$ cat config.mk
export PLATFORM = asap7
export DESIGN_NAME = vga_wr_bridge
export DESIGN_NICKNAME = d
export VERILOG_FILES = /design/src/rtl/vga_wr_bridge_pkg.sv /design/src/rtl/vga_wr_bridge_sync_fifo.sv /design/src/rtl/vga_wr_bridge.sv
export SDC_FILE = /design/constraint.sdc
export NUM_CORES = 1
export LEC_CHECK = 0
export BUFFER_PORTS_ARGS = -buffer_cell BUFx2_ASAP7_75t_R
export CAP_MARGIN = 20
export CORE_MARGIN = 0.5
export CORE_UTILIZATION = 50
export CORNER = WC
export DETAILED_ROUTE_END_ITERATION = 8
export PLACE_DENSITY = 0.8
export SLEW_MARGIN = 10
export SYNTH_ARGS = -nofsm -noshare
export SYNTH_HDL_FRONTEND = slang
export SYNTH_HIERARCHICAL = 1
export SYNTH_MINIMUM_KEEP_SIZE = 0
export SYNTH_SLANG_ARGS = --single-unit
$ cat constraint.sdc
# times in ps, capacitances in fF
create_clock -name clk -period 1180 [get_ports clk]
set_input_delay 177 -clock clk [delete_from_list [all_inputs] [get_ports clk]]
set_output_delay 177 -clock clk [all_outputs]
set_load 0.5 [all_outputs]
$ cat src/rtl/vga_wr_bridge_pkg.sv
// Shared definitions for the VGA posted-write bridge: FSM states, default window, counter sizing.
// No logic of its own; imported by the bridge and its FIFO.
package vga_wr_bridge_pkg;

   typedef enum logic [1:0] {
      ST_IDLE = 2'd0,
      ST_REQ  = 2'd1,
      ST_DROP = 2'd2
   } state_e;

   localparam logic [31:0] VGA_BASE_DFLT = 32'h0010_0000;
   localparam logic [31:0] VGA_SIZE_DFLT = 32'h0010_0000;

   // The phase counter only needs to reach TIMEOUT-1.
   function automatic int tmo_cnt_w(input int t);
      return (t <= 2) ? 1 : $clog2(t);
   endfunction

endpackage

$ cat src/rtl/vga_wr_bridge_sync_fifo.sv
// Synchronous show-ahead FIFO: push visible at pop_dat one cycle later, level registered.
// Push is ignored when full and pop when empty; the caller observes full/empty for backpressure.
module sync_fifo #(
   parameter int W     = 64,
   parameter int DEPTH = 8
) (
   input  logic                     clk,
   input  logic                     rst,
   input  logic                     push,
   input  logic [W-1:0]             push_dat,
   input  logic                     pop,
   output logic [W-1:0]             pop_dat,
   output logic                     full,
   output logic                     empty,
   output logic [$clog2(DEPTH):0]   level
);
   localparam int PW = $clog2(DEPTH);
   localparam int LW = PW + 1;

   logic [W-1:0]  mem_q [DEPTH];
   logic [W-1:0]  mem_d [DEPTH];
   logic [PW-1:0] wr_ptr_q, wr_ptr_d;
   logic [PW-1:0] rd_ptr_q, rd_ptr_d;
   logic [LW-1:0] cnt_q, cnt_d;
   logic          do_push, do_pop;

   assign full    = (cnt_q == LW'(DEPTH));
   assign empty   = (cnt_q == '0);
   assign level   = cnt_q;
   assign pop_dat = mem_q[rd_ptr_q];

   always_comb begin
      do_push = push && !full;
      do_pop  = pop && !empty;
      mem_d   = mem_q;
      if (do_push) begin
         mem_d[wr_ptr_q] = push_dat;
      end
      // Power-of-two depth lets the pointers wrap naturally.
      wr_ptr_d = wr_ptr_q + PW'(do_push);
      rd_ptr_d = rd_ptr_q + PW'(do_pop);
      cnt_d    = cnt_q + LW'(do_push) - LW'(do_pop);
   end

   always_ff @(posedge clk) begin
      if (rst) begin
         wr_ptr_q <= '0;
         rd_ptr_q <= '0;
         cnt_q    <= '0;
      end else begin
         wr_ptr_q <= wr_ptr_d;
         rd_ptr_q <= rd_ptr_d;
         cnt_q    <= cnt_d;
      end
   end

   always_ff @(posedge clk) begin
      mem_q <= mem_d;
   end

endmodule

$ cat src/rtl/vga_wr_bridge.sv
// CPU-to-VGA posted-write bridge: window decode, FIFO, 4-phase req/ack drain with phase timeout.
// Accepted write reaches phy_req one cycle later; CPU is never stalled, full-FIFO writes set overflow.
module vga_wr_bridge
   import vga_wr_bridge_pkg::*;
#(
   parameter int            AW        = 32,
   parameter int            DW        = 32,
   parameter logic [AW-1:0] BASE_ADDR = AW'(VGA_BASE_DFLT),
   parameter logic [AW-1:0] WIN_SIZE  = AW'(VGA_SIZE_DFLT),
   parameter int            DEPTH     = 8,
   parameter int            TIMEOUT   = 1024
) (
   input  logic                     clk,
   input  logic                     rst,
   input  logic [AW-1:0]            addr,
   input  logic [DW-1:0]            data,
   input  logic                     wr,
   output logic                     wr_ready,
   output logic [$clog2(DEPTH):0]   level,
   output logic [AW-1:0]            phy_addr,
   output logic [DW-1:0]            phy_data,
   output logic                     phy_req,
   input  logic                     phy_ack,
   input  logic                     err_clr,
   output logic                     err_timeout,
   output logic                     overflow
);
   localparam int CW = tmo_cnt_w(TIMEOUT);
   localparam logic [CW-1:0] TMO_LAST = (TIMEOUT == 0) ? '0 : CW'(TIMEOUT - 1);
   // One extra bit so a window touching the top of the address space does not wrap.
   localparam logic [AW:0] WIN_LO = {1'b0, BASE_ADDR};
   localparam logic [AW:0] WIN_HI = {1'b0, BASE_ADDR} + {1'b0, WIN_SIZE};

   typedef struct packed {
      logic [AW-1:0] addr;
      logic [DW-1:0] data;
   } entry_t;

   state_e        state_q, state_d;
   logic [CW-1:0] cnt_q, cnt_d;
   logic          phy_req_q, phy_req_d;
   logic [AW-1:0] phy_addr_q, phy_addr_d;
   logic [DW-1:0] phy_data_q, phy_data_d;
   logic          err_q, err_d;
   logic          ovf_q, ovf_d;

   entry_t        wr_entry, head;
   logic          hit, push, pop, ovf_set, tmo_set, tmo_hit;
   logic          fifo_full, fifo_empty;

   sync_fifo #(
      .W     ($bits(entry_t)),
      .DEPTH (DEPTH)
   ) u_fifo (
      .clk      (clk),
      .rst      (rst),
      .push     (push),
      .push_dat (wr_entry),
      .pop      (pop),
      .pop_dat  (head),
      .full     (fifo_full),
      .empty    (fifo_empty),
      .level    (level)
   );

   always_comb begin
      hit           = ({1'b0, addr} >= WIN_LO) && ({1'b0, addr} < WIN_HI);
      push          = wr && hit && !fifo_full;
      ovf_set       = wr && hit && fifo_full;
      wr_entry.addr = addr - BASE_ADDR;
      wr_entry.data = data;
      tmo_hit       = (TIMEOUT != 0) && (cnt_q == TMO_LAST);
   end

   always_comb begin
      state_d    = state_q;
      cnt_d      = '0;
      phy_req_d  = phy_req_q;
      phy_addr_d = phy_addr_q;
      phy_data_d = phy_data_q;
      pop        = 1'b0;
      tmo_set    = 1'b0;
      case (state_q)
         ST_IDLE: begin
            // Holding off while ack is high covers an ack still asserted after a timeout.
            if (!fifo_empty && !phy_ack) begin
               pop        = 1'b1;
               phy_req_d  = 1'b1;
               phy_addr_d = head.addr;
               phy_data_d = head.data;
               state_d    = ST_REQ;
            end
         end
         ST_REQ: begin
            if (phy_ack) begin
               phy_req_d = 1'b0;
               state_d   = ST_DROP;
            end else if (tmo_hit) begin
               phy_req_d = 1'b0;
               tmo_set   = 1'b1;
               state_d   = ST_IDLE;
            end else begin
               cnt_d = cnt_q + 1'b1;
            end
         end
         ST_DROP: begin
            if (!phy_ack) begin
               state_d = ST_IDLE;
            end else if (tmo_hit) begin
               tmo_set = 1'b1;
               state_d = ST_IDLE;
            end else begin
               cnt_d = cnt_q + 1'b1;
            end
         end
         default: begin
            phy_req_d = 1'b0;
            state_d   = ST_IDLE;
         end
      endcase
      // A set event in the same cycle as err_clr wins.
      err_d = tmo_set | (err_q & ~err_clr);
      ovf_d = ovf_set | (ovf_q & ~err_clr);
   end

   always_ff @(posedge clk) begin
      if (rst) begin
         state_q    <= ST_IDLE;
         cnt_q      <= '0;
         phy_req_q  <= 1'b0;
         phy_addr_q <= '0;
         phy_data_q <= '0;
         err_q      <= 1'b0;
         ovf_q      <= 1'b0;
      end else begin
         state_q    <= state_d;
         cnt_q      <= cnt_d;
         phy_req_q  <= phy_req_d;
         phy_addr_q <= phy_addr_d;
         phy_data_q <= phy_data_d;
         err_q      <= err_d;
         ovf_q      <= ovf_d;
      end
   end

   assign wr_ready    = !fifo_full;
   assign phy_req     = phy_req_q;
   assign phy_addr    = phy_addr_q;
   assign phy_data    = phy_data_q;
   assign err_timeout = err_q;
   assign overflow    = ovf_q;

endmodule

$ cat asap7_excerpts/config.mk
# Excerpt of asap7/config.mk
# A value set with ?= is a default, which the design's own settings replace.
export DONT_USE_CELLS          = *x1p*_ASAP7* *xp*_ASAP7*
export DONT_USE_CELLS          += SDF* ICG*
export PLACE_DENSITY ?= 0.60
export MIN_ROUTING_LAYER       ?= M2
export MIN_CLK_ROUTING_LAYER   ?= M4
export MAX_ROUTING_LAYER       ?= M7
$ cat asap7_excerpts/tech.lef
# Excerpt of asap7/lef/asap7_tech_1x_201209.lef
LAYER M2
  TYPE ROUTING ;
  DIRECTION HORIZONTAL ;
  WIDTH 0.018 ;
  PITCH 0.045 0.036 ;
END M2
LAYER M3
  TYPE ROUTING ;
  DIRECTION VERTICAL ;
  PITCH 0.036 ;
  WIDTH 0.018 ;
END M3
LAYER M4
  TYPE ROUTING ;
  DIRECTION HORIZONTAL ;
  PITCH 0.048 ;
  WIDTH 0.024 ;
END M4
LAYER M5
  TYPE ROUTING ;
  DIRECTION VERTICAL ;
  PITCH 0.048 ;
  WIDTH 0.024 ;
END M5
LAYER M6
  TYPE ROUTING ;
  DIRECTION HORIZONTAL ;
  PITCH 0.064 ;
  WIDTH 0.032 ;
END M6
LAYER M7
  TYPE ROUTING ;
  DIRECTION VERTICAL ;
  PITCH 0.064 ;
  WIDTH 0.032 ;
  TYPE ROUTING ;
  DIRECTION VERTICAL ;
END M7
# Excerpt of asap7/lef/asap7sc7p5t_28_R_1x_220121a.lef
SITE asap7sc7p5t
  CLASS CORE ;
  SIZE 0.054 BY 0.270 ;
END asap7sc7p5t
$ cat asap7_excerpts/setRC.tcl
# Excerpt of asap7/setRC.tcl
# Resistance in kohm and capacitance in fF, per um of wire. Final timing uses extracted values instead.
set_layer_rc -layer M2 -resistance 4.62311E-02 -capacitance 1.84542E-01
set_layer_rc -layer M3 -resistance 3.63251E-02 -capacitance 1.53955E-01
set_layer_rc -layer M4 -resistance 2.03083E-02 -capacitance 1.89434E-01
set_layer_rc -layer M5 -resistance 1.93005E-02 -capacitance 1.71593E-01
set_layer_rc -layer M6 -resistance 1.18619E-02 -capacitance 1.76146E-01
set_layer_rc -layer M7 -resistance 1.25311E-02 -capacitance 1.47030E-01
set_wire_rc -signal -resistance 3.23151E-02 -capacitance 1.73323E-01
set_wire_rc -clock -resistance 5.13971E-02 -capacitance 1.44549E-01
$ cat asap7_excerpts/cells.lib
/* Excerpt of the cell library that the flow read, with its values unchanged. Cells: for some kinds
   of gate, the type with the most total area after synthesis (run 1). It also covers part of the
   worst setup path after layout (run 1). Delay tables are given for some arcs of that path. The
   other tables are samples, cut to their first index points. Units and nominal conditions, the same
   in each file, are given once. Other cells, attributes and tables are omitted. */
/* asap7/lib/NLDM/asap7sc7p5t_AO_RVT_SS_nldm_211120.lib.gz */
library (asap7sc7p5t_AO_RVT_SS_nldm_211120) {
  delay_model : table_lookup;
  capacitive_load_unit (1,ff);
  leakage_power_unit : "1pW";
  time_unit : "1ps";
  voltage_unit : "1V";
  nom_temperature : 100;
  nom_voltage : 0.63;
  operating_conditions (PVT_0P63V_100C) {
    process : 1;
    temperature : 100;
    voltage : 0.63;
  }
  power_lut_template (power_template_7x7_x1) {
    variable_1 : input_transition_time;
    variable_2 : total_output_net_capacitance;
  }
  cell (AOI21x1_ASAP7_75t_R) {
    area : 0.11664;
    leakage_power () {
      value : 1808.77;
    }
    pin (Y) {
      direction : output;
      function : "(!A1 * !B) + (!A2 * !B)";
      internal_power () {
        related_pin : "B";
        when : "(!A1 * !A2)";
        rise_power (power_template_7x7_x1) {
          index_1 ("5, 10");
          index_2 ("0.36, 0.72, 1.44");
          values ( \
            "0.200652, 0.203109, 0.205499", \
            "0.197194, 0.198497, 0.201879" \
          );
        }
      }
    }
    pin (A1) {
      direction : input;
      capacitance : 1.02945;
    }
    pin (A2) {
      direction : input;
      capacitance : 0.885352;
    }
    pin (B) {
      direction : input;
      capacitance : 1.06635;
    }
  }
}
/* asap7/lib/NLDM/asap7sc7p5t_INVBUF_RVT_SS_nldm_220122.lib.gz */
library (asap7sc7p5t_INVBUF_RVT_SS_nldm_211120) {
  lu_table_template (delay_template_7x7_x1) {
    variable_1 : input_net_transition;
    variable_2 : total_output_net_capacitance;
  }
  cell (BUFx5_ASAP7_75t_R) {
    area : 0.11664;
    pin (Y) {
      direction : output;
      function : "A";
      timing () {
        related_pin : "A";
        timing_sense : positive_unate;
        timing_type : combinational;
        cell_rise (delay_template_7x7_x1) {
          index_1 ("5, 10, 20, 40, 80, 160, 320");
          index_2 ("2.88, 5.76, 11.52, 23.04, 46.08, 92.16, 184.32");
          values ( \
            "28.4303, 33.251, 41.5896, 56.9853, 86.9638, 146.512, 265.344", \
            "30.1828, 34.9991, 43.3226, 58.7271, 88.7125, 148.28, 267.096", \
            "34.0403, 38.8452, 46.9671, 62.3633, 92.3516, 151.897, 270.726", \
            "41.3653, 46.1307, 54.3729, 69.5564, 99.6593, 159.125, 277.988", \
            "53.5547, 58.4828, 66.8508, 82.1981, 112.096, 171.504, 290.348", \
            "70.3586, 75.7065, 84.4135, 99.8449, 129.812, 189.369, 308.003", \
            "92.9818, 99.1185, 108.501, 124.484, 154.519, 213.86, 332.492" \
          );
        }
      }
    }
    pin (A) {
      direction : input;
      capacitance : 0.587514;
    }
  }
}
/* asap7/lib/NLDM/asap7sc7p5t_OA_RVT_SS_nldm_211120.lib.gz */
library (asap7sc7p5t_OA_RVT_SS_nldm_211120) {
  cell (OA211x2_ASAP7_75t_R) {
    area : 0.11664;
    leakage_power () {
      value : 2244.72;
    }
    pin (Y) {
      direction : output;
      function : "(A1 * B * C) + (A2 * B * C)";
    }
    pin (A1) {
      direction : input;
      capacitance : 0.452518;
    }
    pin (A2) {
      direction : input;
      capacitance : 0.481403;
    }
    pin (B) {
      direction : input;
      capacitance : 0.364942;
    }
    pin (C) {
      direction : input;
      capacitance : 0.375156;
    }
  }
}
/* asap7/lib/NLDM/asap7sc7p5t_SEQ_RVT_SS_nldm_220123.lib */
library (asap7sc7p5t_SEQ_RVT_SS_nldm_220123) {
  lu_table_template (delay_template_7x7) {
    variable_1 : input_net_transition;
    variable_2 : total_output_net_capacitance;
  }
  power_lut_template (passive_power_template_7x1) {
    variable_1 : input_transition_time;
  }
  cell (DFFHQNx1_ASAP7_75t_R) {
    area : 0.2916;
    leakage_power () {
      value : 3148.24;
    }
    pin (QN) {
      direction : output;
      function : "IQN";
    }
    pin (CLK) {
      direction : input;
      capacitance : 0.446638;
      internal_power () {
        when : "(!D * !QN)";
        fall_power (passive_power_template_7x1) {
          index_1 ("5, 10");
          values ( \
            "0.451302, 0.449199" \
          );
        }
      }
    }
    pin (D) {
      direction : input;
      capacitance : 0.524726;
    }
    ff (IQN,IQNN) {
      clocked_on : "CLK";
      next_state : "!D";
    }
  }
  cell (DFFHQNx3_ASAP7_75t_R) {
    area : 0.32076;
    pin (QN) {
      direction : output;
      function : "IQN";
      timing () {
        related_pin : "CLK";
        timing_sense : non_unate;
        timing_type : rising_edge;
        cell_fall (delay_template_7x7) {
          index_1 ("5, 10, 20, 40, 80, 160, 320");
          index_2 ("1.44, 2.88, 5.76, 11.52, 23.04, 46.08, 92.16");
          values ( \
            "101.417, 109.181, 121.636, 140.162, 167.208, 211.193, 289.426", \
            "103.338, 111.086, 123.555, 142.097, 169.209, 213.121, 291.38", \
            "106.925, 114.678, 127.128, 145.661, 172.727, 216.691, 294.949", \
            "113.859, 121.628, 134.066, 152.595, 179.669, 223.633, 301.893", \
            "124.55, 132.312, 144.758, 163.283, 190.325, 234.322, 312.585", \
            "139.535, 147.334, 159.775, 178.304, 205.346, 249.353, 327.616", \
            "160.321, 168.084, 180.547, 199.075, 226.13, 270.046, 348.382" \
          );
        }
      }
    }
    pin (CLK) {
      direction : input;
      capacitance : 0.447474;
    }
    pin (D) {
      direction : input;
      capacitance : 0.52504;
    }
    ff (IQN,IQNN) {
      clocked_on : "CLK";
      next_state : "!D";
    }
  }
}
/* asap7/lib/NLDM/asap7sc7p5t_SIMPLE_RVT_SS_nldm_211120.lib.gz */
library (asap7sc7p5t_SIMPLE_RVT_SS_nldm_211120) {
  lu_table_template (delay_template_7x7_x1) {
    variable_1 : input_net_transition;
    variable_2 : total_output_net_capacitance;
  }
  cell (AND2x2_ASAP7_75t_R) {
    area : 0.08748;
    pin (Y) {
      direction : output;
      function : "(A * B)";
      timing () {
        related_pin : "A";
        timing_sense : positive_unate;
        timing_type : combinational;
        cell_rise (delay_template_7x7_x1) {
          index_1 ("5, 10, 20, 40, 80, 160, 320");
          index_2 ("1.44, 2.88, 5.76, 11.52, 23.04, 46.08, 92.16");
          values ( \
            "28.3316, 34.0124, 44.018, 62.8871, 99.9702, 173.82, 321.398", \
            "29.7593, 35.4373, 45.4499, 64.3206, 101.411, 175.287, 322.839", \
            "32.3821, 38.0424, 48.0519, 66.9258, 104.02, 177.899, 325.455", \
            "37.2507, 42.8406, 52.8431, 71.8235, 108.918, 182.801, 330.359", \
            "44.7784, 50.621, 60.8046, 79.8156, 116.901, 190.783, 338.347", \
            "55.4536, 61.563, 71.9783, 91.0546, 128.687, 202.33, 349.725", \
            "69.5772, 76.2501, 87.1494, 106.332, 143.554, 217.55, 365.145" \
          );
        }
      }
    }
    pin (A) {
      direction : input;
      capacitance : 0.447496;
    }
    pin (B) {
      direction : input;
      capacitance : 0.490388;
    }
  }
  cell (NAND2x1_ASAP7_75t_R) {
    area : 0.08748;
    leakage_power () {
      value : 1019.9;
    }
    pin (Y) {
      direction : output;
      function : "(!A) + (!B)";
    }
    pin (A) {
      direction : input;
      capacitance : 0.924899;
    }
    pin (B) {
      direction : input;
      capacitance : 0.924444;
    }
  }
}
The excerpt's cells in the synthesized netlist (run 1)
instances and area
  cell                           number  total area (um^2)
  DFFHQNx1                       601     175.252
  AOI21x1                        322     37.558
  OA211x2                        262     30.560
  NAND2x1                        203     17.758
  AND2x2                         15      1.312
  types not in the excerpt (29)  1806    157.566
  all cells                      3209    420.006

Slew, load and delay along the final worst setup path (run 1)
Loads are pin plus wire capacitance. Wire resistance can move a delay away from a plain table lookup.

start of the path
  path type = reg2reg
  clock arrival at the launching flip-flop = 133.2 ps

arc by arc
  cell      pins       edges         wire delay to the input (ps)  slew at the input (ps)  load capacitance (fF)  cell delay (ps)  output arrival (ps)
  DFFHQNx3  CLK -> QN  rise -> fall  0.0                           24.3                    33.66                  191.8            325.0
  INVx4     A -> Y     fall -> rise  2.2                           164.6                   31.64                  110.4            437.7
  AND2x2    A -> Y     rise -> rise  2.8                           153.2                   2.17                   57.6             498.1
  BUFx5     A -> Y     rise -> rise  0.1                           26.9                    68.28                  114.0            612.1
  BUFx6f    A -> Y     rise -> rise  18.2                          228.2                   73.76                  117.5            747.8
  AOI21x1   A2 -> Y    rise -> fall  53.1                          258.6                   0.59                   36.8             837.7
  AO21x2    B -> Y     fall -> fall  0.0                           51.7                    0.58                   46.2             884.0

end of the path
  arrival = 884.0 ps
  required time = 1298.3 ps
  slack = 414.2 ps

==> out/qor.txt, run 1 <==
Unrepaired setup endpoints after global routing -> no
R2r startpoint -> u_fifo/wr_ptr_q[2]
Die area -> 899 um2
Final period util -> 64.9%
Inserted Diodes -> 0
Setup WS pre-CTS -> 305 ps
Commonest non-fill, non-tap cells in the layout -> DFFHQNx1 (597), AOI21x1 (322), AO21x1 (279)
Fin. Hold Viols -> 0
Share of cells above drive strength 1 -> 34.0%
Clk slew on worst S/H paths -> 24 ps
Vias in the first global route -> 24500
Relative slew slack -> 12.9%
Final setup fails -> 0
Worst-case reg-to-reg path depth -> 6
Clock root buffer -> BUFx8
Ys async rst share -> 0%
NetSw -> 0.175 mW
Tot GR Track Use -> 11.5%
Register bit total from synthesis -> 601
Unique masters post-synth -> 34
Critical path peak fanout -> 68
Worst hold slack -> 71.1 ps
CP required -> 1298 ps
Internal power -> 0.672 mW
Synth area leaders -> DFFHQNx1 (42%), AOI21x1 (8.9%), OA211x2 (7.3%)
CTS Sinks -> 601
Drt first pass iters -> 4
CP endpoint kind -> flop
Clock Skew -> 14.2 ps
Initial DRC count -> 721
Syn_nets -> 3279
WL M2 -> 3.34 mm
Hold Path End -> overflow
First-pass GRT wire length -> 13.4 mm
Sequential Power Share -> 56.0%
Static Leak -> 5930 nW
CTS tree -> built
Synthesized cell area -> 420 um2
I/O pin count -> 141
Core ar. -> 835 um2
Post-route ant nets -> 0
Max-slew violation count -> 0
Most used DFF post-synth -> DFFHQNx1
Wirelength per Cell -> 2.62 um
Worst hold path stage count -> 2
CTS HTree Levels -> 2
Routed wire length -> 8.80 mm
GRT Residual Overflow -> 0
Cts repair resizes -> 0
MaxCap Viol Count -> 0
Net Sw Frac -> 20.6%
WL M4 -> 1.06 mm
Actual slew at the worst max-slew pin -> 279 ps
M3 WL post-DR -> 4.23 mm
Clock Path Buffers -> 3
Fillers -> 4098
Post-DP HPWL -> 5.02 mm
Initial core utilization -> 50.3%
R2R Setup Slk -> 414 ps
Critical R2R Capture -> u_fifo/mem_q[110]
Routability congestion estimate -> 0.539
Gate Count Post-Synth -> 3209
# rows -> 107
Clock power frac -> 41.7%
Clock period minus worst slack -> 766 ps
Status -> finished, final reports clean
Postcts setup bufs -> 0
Fin util -> 50.8%
Vias per inst -> 8.31
WP data arrival -> 884 ps
Yosys top cell by area -> DFFHQNx1
Chip Width -> 30.0 um
Final nets -> 3144
PwrDens -> 2010 nW/um2
Crit path kind -> reg -> reg
Most common cell after layout, fill and taps aside -> DFFHQNx1
Port bufs -> 140
Clock latency on the worst-skew pair -> 133 ps
VDD IR-drop max -> 1.10 mV
Synthesis Warnings -> 33
Fmax -> 1310 MHz
# DRC -> 0
Syn-to-layout area delta -> 0.965%
Largest net degree at the start of global routing -> 105
Setup TNS -> 0 ps
Worst Hold Launch -> rst
Mean post-synth cell area -> 0.131 um2
Hold crit path type -> in -> reg
Combinational power share -> 2.3%
Final worst slack -> 414 ps
CTS Hold Buffers Added -> 0
Via count -> 28000
Startpoint Class -> flop
Share of the synthesized area in the top cell type -> 41.7%
Crit path launch -> u_fifo/wr_ptr_q[2]
Sequential cell area fraction in the yosys report -> 41.7%
Die Height -> 30.0 um
CTS Buf Count -> 34
[power by group through the flow]
stage          clock (mW)  combinational, mW  sequential [mW]
4_1_cts             0.356             0.0193            0.478
6_report            0.356             0.0193            0.478
3_3_place_gp            0             0.0192            0.494
3_5_place_dp            0             0.0193            0.494
2_1_floorplan           0             0.0108            0.494
5_1_grt             0.370             0.0202            0.477
[worst max-delay path, stage by stage (launching register included)]
cell and delay (ps):
DFFHQNx3 192, INVx4 110, AND2x2 58, BUFx5 114
BUFx6f 118, AOI21x1 37, AO21x2 46
[Yosys cell counts, drive strengths merged (5+ instances only)]
cell      n
NOR2     69
AOI21   322
OR2     137
OA21    196
OA211   262
OAI21    68
AND2     19
AND3     12
XNOR2    11
OR3     202
BUF     346
AND4      5
AO21    454
OR5       6
NAND2   203
DFFHQN  601
INV     281
[how the worst max path moves through the flow]
stage | endpoint | cells past startpoint
5_1_grt | phy_addr[24] | 8
4_1_cts | phy_addr[29] | 8
6_report | u_fifo/mem_q[110] | 6
2_1_floorplan | u_fifo/level[2] | 12
3_3_place_gp | u_fifo/mem_q[402] | 9
3_5_place_dp | u_fifo/mem_q[404] | 9
[metal layers]
metal / vias up / share of wire, % / global-route usage, %
M1: 10600 / - / -
M2: 15500 / 38 / 28.4
M3: 1767 / 48 / 23.2
M4: 153 / 12 / 2.95
M5: 2 / 1.9 / 1.65
M6: 0 / 0 / 0
M7: - / 0 / 0
[cell type report]
cell class	instances	area (um2)	area share [%]
clock inverter	8	0.700	0.165
inverter	281	12.5	2.95
multi-input combinational	1981	200	47.2
tap	268	7.81	1.84
timing repair buffer	175	14.0	3.29
sequential	601	175	41.4
clock buffer	52	13.6	3.20
[cell families after synthesis]
logic type | Yosys count | share of synthesized area [%]
AND/OR/NAND/NOR | 658 | 13.9
flip-flops | 601 | 41.7
adder cells (fa/ha/maj) | 1 | 0.0486
AO/OA/AOI/OAI | 1307 | 33.1
XOR/XNOR | 15 | 0.573
buffers and inverters | 627 | 10.6
[per-stage QoR]
stage               area (um2)  power, mW  cells
global route               424      0.867   3366
finish                     424      0.853   3366
CTS                        424      0.854   3366
floorplan                  420      0.505   3209
global placement           410      0.513   3306
detailed placement         410      0.513   3306
[state kept, by name, summed over array words and instances, names as in the netlist]
signal           flops
u_fifo/mem_q       512
phy_addr            32
phy_data            32
cnt_q               10
u_fifo/level         4
u_fifo/rd_ptr_q      3
u_fifo/wr_ptr_q      3
state_q              2
err_timeout          1
overflow             1
phy_req              1
Note: power is estimated with default switching activity, not from simulation.
==> run 2: changes to the inputs <==
--- a/config.mk
+++ b/config.mk
@@ -11,7 +11,7 @@
 export CORE_UTILIZATION = 50
 export CORNER = WC
 export DETAILED_ROUTE_END_ITERATION = 8
-export PLACE_DENSITY = 0.8
+export PLACE_DENSITY = 0.83
 export SLEW_MARGIN = 10
 export SYNTH_ARGS = -nofsm -noshare
 export SYNTH_HDL_FRONTEND = slang
==> constraint.sdc (replaced) <==
# times in ps, capacitances in fF
create_clock -name clk -period 680 [get_ports clk]
set_input_delay 102 -clock clk [delete_from_list [all_inputs] [get_ports clk]]
set_output_delay 102 -clock clk [all_outputs]
set_load 0.5 [all_outputs]
==> run 2 against run 1 <==
Clock power is 70% higher; sequential power increased by 73%; critical endpoint is now u_fifo/rd_ptr_q[2]; combinational power grew 63%; via count grew 1.4%; global-route usage grew 0.30 points.
==> out/qor.txt, run 2 (same netlist as run 1, synthesis figures left out) <==
Status -> finished, final reports clean
Drt first pass iters -> 4
Final setup fails -> 0
Final Non-Filler Cells -> 3415
WP data arrival -> 763 ps
CTS Buf Count -> 35
Final nets -> 3196
Routed wire length -> 9.01 mm
Total power -> 1.47 mW
Post-DP HPWL -> 5.41 mm
Final period util -> 95.5%
Chip Width -> 30.0 um
Worst hold slack -> 16.7 ps
PwrDens -> 3410 nW/um2
First-pass GRT wire length -> 13.7 mm
# rows -> 107
Highest cell delay on the worst timing path -> 122 ps
Vias per inst -> 8.31
Routability congestion estimate -> 0.548
Max reg flops -> 512
Internal power -> 1.16 mW
Relative slew slack -> 10.9%
CTS HTree Levels -> 2
Syn-to-layout area delta -> 2.38%
Dpl cell area -> 416 um2
Top reg by flops -> u_fifo/mem_q
Vias in the first global route -> 25000
Clock Path Buffers -> 3
CTS tree -> built
Fin util -> 51.5%
Post-route ant nets -> 0
CP endpoint kind -> flop
GRT Residual Overflow -> 0
Max-slew violation count -> 0
Crit path kind -> reg -> reg
Clock period minus worst slack -> 649 ps
Final worst slack -> 30.5 ps
Most frequent CP cell -> OR4x1
Port bufs -> 140
Largest net degree at the start of global routing -> 106
Static Leak -> 6170 nW
Setup WS pre-CTS -> 10.4 ps
NetSw -> 0.300 mW
Cts repair resizes -> 0
Inserted Diodes -> 0
I/O pin count -> 141
Critical path peak fanout -> 38
Combinational power share -> 2.1%
Initial DRC count -> 676
Clk slew on worst S/H paths -> 26 ps
Critical path, cell by cell -> AND4x1, OR4x1, INVx3, BUFx3, INVx1, OR4x1, XNOR2x2, AND2x2
Hold crit path type -> in -> reg
Share of cells above drive strength 1 -> 35.0%
Clock latency on the worst-skew pair -> 134 ps
Dpl cells -> 3356
Fin area -> 430 um2
Clock power frac -> 41.3%
VDD IR-drop max -> 1.91 mV
Startpoint Class -> flop
Fillers -> 4059
CP required -> 793 ps
# DRC -> 0
Clock Skew -> 13.7 ps
Actual slew at the worst max-slew pin -> 285 ps
Critical-path top delay cell -> DFFHQNx1
Core ar. -> 835 um2
Setup TNS -> 0 ps
Net Sw Frac -> 20.5%
Via count -> 28400
Fmax -> 1540 MHz
Unrepaired setup endpoints after global routing -> no
Initial core utilization -> 50.3%
Most common cell after layout, fill and taps aside -> DFFHQNx1
Die Height -> 30.0 um
Sequential Power Share -> 56.5%
Fin. Hold Viols -> 0
MaxCap Viol Count -> 0
Clock root buffer -> BUFx8
Tot GR Track Use -> 11.8%
Wirelength per Cell -> 2.64 um
CTS Sinks -> 601
Commonest non-fill, non-tap cells in the layout -> DFFHQNx1 (597), AOI21x1 (322), AO21x1 (279)
Die area -> 899 um2
==> run 2: cell types whose count changed in the layout (fill, tap and decap cells not counted), sizes merged <==
cell	change
INV	-4
BUF	+52
CKINVDC	+1
==> run 2: cell type report <==
cell class | instances | area [um2] | area share [%]
multi-input combinational | 1981 | 200 | 46.5
sequential | 601 | 175 | 40.8
timing repair buffer | 226 | 20.0 | 4.66
clock buffer | 53 | 13.5 | 3.13
inverter | 281 | 12.5 | 2.91
tap | 268 | 7.81 | 1.82
clock inverter | 5 | 0.642 | 0.149
==> run 2: worst paths after layout <==
| kind | startpoint | endpoint | slack [ps] | cells after the start |
|---|---|---|---|---|
| hold / removal | data[19] | u_fifo/mem_q[147] | 17 | 2 |
| hold reg to reg | cnt_q[4] | cnt_q[4] | 98 | 2 |
| setup reg to reg | u_fifo/level[2] | u_fifo/rd_ptr_q[2] | 31 | 8 |
| setup / recovery | u_fifo/level[2] | u_fifo/rd_ptr_q[2] | 31 | 8 |
==> run 2: worst max-delay path, delay by kind of cell (launching register included) <==
family	cells	cell delay (ps)
and+or+nand+nor	4	273
DFF	1	122
buffers and inverters	3	179
xor gates and xnor gates	1	48
==> run 2: what timing repair did <==
action	in CTS	in global routing
setup buffers	0	0
hold buffers	1	0
endpoints found under the hold margin	1	0
==> run 2: routing by layer <==
layer / track usage [%] / up-vias / routed length [um]
M1: - / 10700 / -
M2: 28.7 / 15500 / 3290
M3: 24.2 / 1982 / 4340
M4: 2.88 / 181 / 1180
M5: 1.83 / 0 / 195
M6: 0 / 0 / 0
M7: 0 / - / 0
==> run 2: power by group through the flow <==
stage	logic [mW]	clock network, mW	registers [mW]
floorplan	0.0153	0	0.855
global placement	0.0312	0	0.856
detailed placement	0.0313	0	0.856
CTS	0.0314	0.606	0.829
global route	0.0330	0.629	0.828
finish	0.0315	0.606	0.828
==> run 3: changes to the inputs <==
--- a/config.mk
+++ b/config.mk
@@ -5,13 +5,14 @@
 export SDC_FILE = /design/constraint.sdc
 export NUM_CORES = 1
 export LEC_CHECK = 0
+export ABC_CLOCK_PERIOD_IN_PS = 680
 export BUFFER_PORTS_ARGS = -buffer_cell BUFx2_ASAP7_75t_R
 export CAP_MARGIN = 20
 export CORE_MARGIN = 0.5
-export CORE_UTILIZATION = 50
+export CORE_UTILIZATION = 56
 export CORNER = WC
 export DETAILED_ROUTE_END_ITERATION = 8
-export PLACE_DENSITY = 0.83
+export PLACE_DENSITY = 0.9
 export SLEW_MARGIN = 10
 export SYNTH_ARGS = -nofsm -noshare
 export SYNTH_HDL_FRONTEND = slang
==> run 3 against run 2 <==
Critical path depth grew 1; cell count is 0.44% lower; clock power grew 0.7%; clock-buffer cell count did not move; sequential share of layout area is essentially flat; wire length fell by 2.3%; first-iteration DRC count down 6.5%; non-clock buffer count unchanged; combinational power is essentially flat; largest cell class unchanged.
==> out/qor.txt, run 3 (same netlist as run 1, synthesis figures left out) <==
Status -> finished, final reports clean
Clk slew on worst S/H paths -> 25 ps
Hold crit path type -> in -> reg
Postcts setup bufs -> 0
Static Leak -> 6170 nW
Total power -> 1.47 mW
Crit path kind -> reg -> reg
Routed wire length -> 8.80 mm
# DRC -> 0
Vias in the first global route -> 25300
Critical path, cell by cell -> AND4x1, OR4x1, INVx3, XOR2x2, NAND2x1, FAx1, XNOR2x2, XNOR2x2, AND2x2
Final nets -> 3195
Most frequent CP cell -> XNOR2x2
Tot GR Track Use -> 12.8%
Max-slew violation count -> 0
Worst Hold Launch -> data[28]
Fin. Hold Viols -> 0
Final setup fails -> 0
Top reg by flops -> u_fifo/mem_q
PwrDens -> 3420 nW/um2
Fillers -> 3491
Die Height -> 28.4 um
Critical-path top delay cell -> DFFHQNx1
I/O pin count -> 141
Startpoint Class -> flop
Worst hold path stage count -> 2
Chip Width -> 28.4 um
CTS HTree Levels -> 2
Relative slew slack -> 8.49%
Clock period minus worst slack -> 610 ps
Vias per inst -> 8.38
Max reg flops -> 512
Setup WS pre-CTS -> 11.5 ps
VDD IR-drop max -> 2.75 mV
Actual slew at the worst max-slew pin -> 293 ps
Initial core utilization -> 56.4%
Post-DP HPWL -> 5.38 mm
Area of the multi-input gates -> 200 um2
Drt first pass iters -> 6
Wirelength per Cell -> 2.59 um
Highest cell delay on the worst timing path -> 124 ps
Die area -> 806 um2
Reg area -> 175 um2
CP required -> 796 ps
Largest net degree at the start of global routing -> 108
Most common cell after layout, fill and taps aside -> DFFHQNx1
GRT Residual Overflow -> 0
Cts repair resizes -> 0
Setup TNS -> 0 ps
Port bufs -> 140
CTS Hold Buffers Added -> 1
Via count -> 28500
MaxCap Viol Count -> 0
Share of cells above drive strength 1 -> 35.0%
Worst-case reg-to-reg path depth -> 9
Fin util -> 57.6%
CTS Buf Count -> 34
Core ar. -> 745 um2
WP data arrival -> 726 ps
First-pass GRT wire length -> 13.4 mm
CTS Sinks -> 601
Final worst slack -> 69.8 ps
Critical R2R Capture -> u_fifo/level[2]
CP endpoint kind -> flop
Inserted Diodes -> 0
Critical path peak fanout -> 18
Fmax -> 1640 MHz
Routability congestion estimate -> 0.565
R2r startpoint -> u_fifo/level[0]
Commonest non-fill, non-tap cells in the layout -> DFFHQNx1 (597), AOI21x1 (322), AO21x1 (279)
Clock latency on the worst-skew pair -> 134 ps
Post-route ant nets -> 0
Clock Path Buffers -> 3
Unrepaired setup endpoints after global routing -> no
Final period util -> 89.7%
Hold Path End -> u_fifo/mem_q[476]
CTS tree -> built
Syn-to-layout area delta -> 2.27%
R2R Setup Slk -> 70 ps
Final Non-Filler Cells -> 3400
Initial DRC count -> 632
# rows -> 101
Dpl cells -> 3341
Clock Skew -> 15.1 ps
Clock root buffer -> BUFx8
## run 3: cell types whose count changed in the layout (fill, tap and decap cells not counted), moves of 2 or more
cell     change
BUFx3       +10
BUFx2        -9
BUFx6f       -5
BUFx4f       +3
BUFx16f      -2
BUFx5        +2
## run 3: critical path, delay by kind of cell (launching register included)
| family | cells | cell delay [ps] |
|---|---|---|
| xor gates and xnor gates | 3 | 177 |
| buffers and inverters | 1 | 46 |
| and+or+nand+nor | 4 | 205 |
| adders and majority gates | 1 | 37 |
| DFF | 1 | 124 |
## run 3: stage by stage
stage	hold slack (ps)	instance area, um2
6_report	17.5	430
3_3_place_gp	95.9	415
3_5_place_dp	98.8	415
5_1_grt	8.82	430
2_1_floorplan	93.3	420
4_1_cts	11.2	430
## run 3: worst max path at each step
stage / startpoint / endpoint / slack, ps / cells past startpoint
3_5_place_dp: addr[23] / u_fifo/level[2] / 11 / 12
3_3_place_gp: addr[23] / u_fifo/level[2] / 14 / 12
5_1_grt: u_fifo/level[0] / u_fifo/level[2] / 53 / 9
6_report: u_fifo/level[0] / u_fifo/level[2] / 70 / 9
4_1_cts: u_fifo/level[0] / u_fifo/level[2] / 76 / 9
2_1_floorplan: addr[23] / u_fifo/level[2] / 5 / 12
## run 3: where the power goes
group	switching (mW)	leakage [nW]	total (mW)	internal [mW]
registers	0.000887	1830	0.828	0.825
clock network	0.285	295	0.610	0.325
logic	0.0170	4040	0.0313	0.0103
## run 3: layer usage
layer,global-route usage (%),up-vias,routed length [um]
M1,-,10700,-
M4,3.23,192,1250
M2,31.0,15500,3060
M5,1.92,0,192
M7,0,-,0
M6,0,0,0
M3,26.4,2158,4300
## run 3: area by class of cell
class / instances / share of cell area [%]
clock buffer: 53 / 3.13
clock inverter: 5 / 0.180
inverter: 281 / 2.91
multi-input combinational: 1981 / 46.6
sequential: 601 / 40.8
tap: 253 / 1.72
timing repair buffer: 226 / 4.64
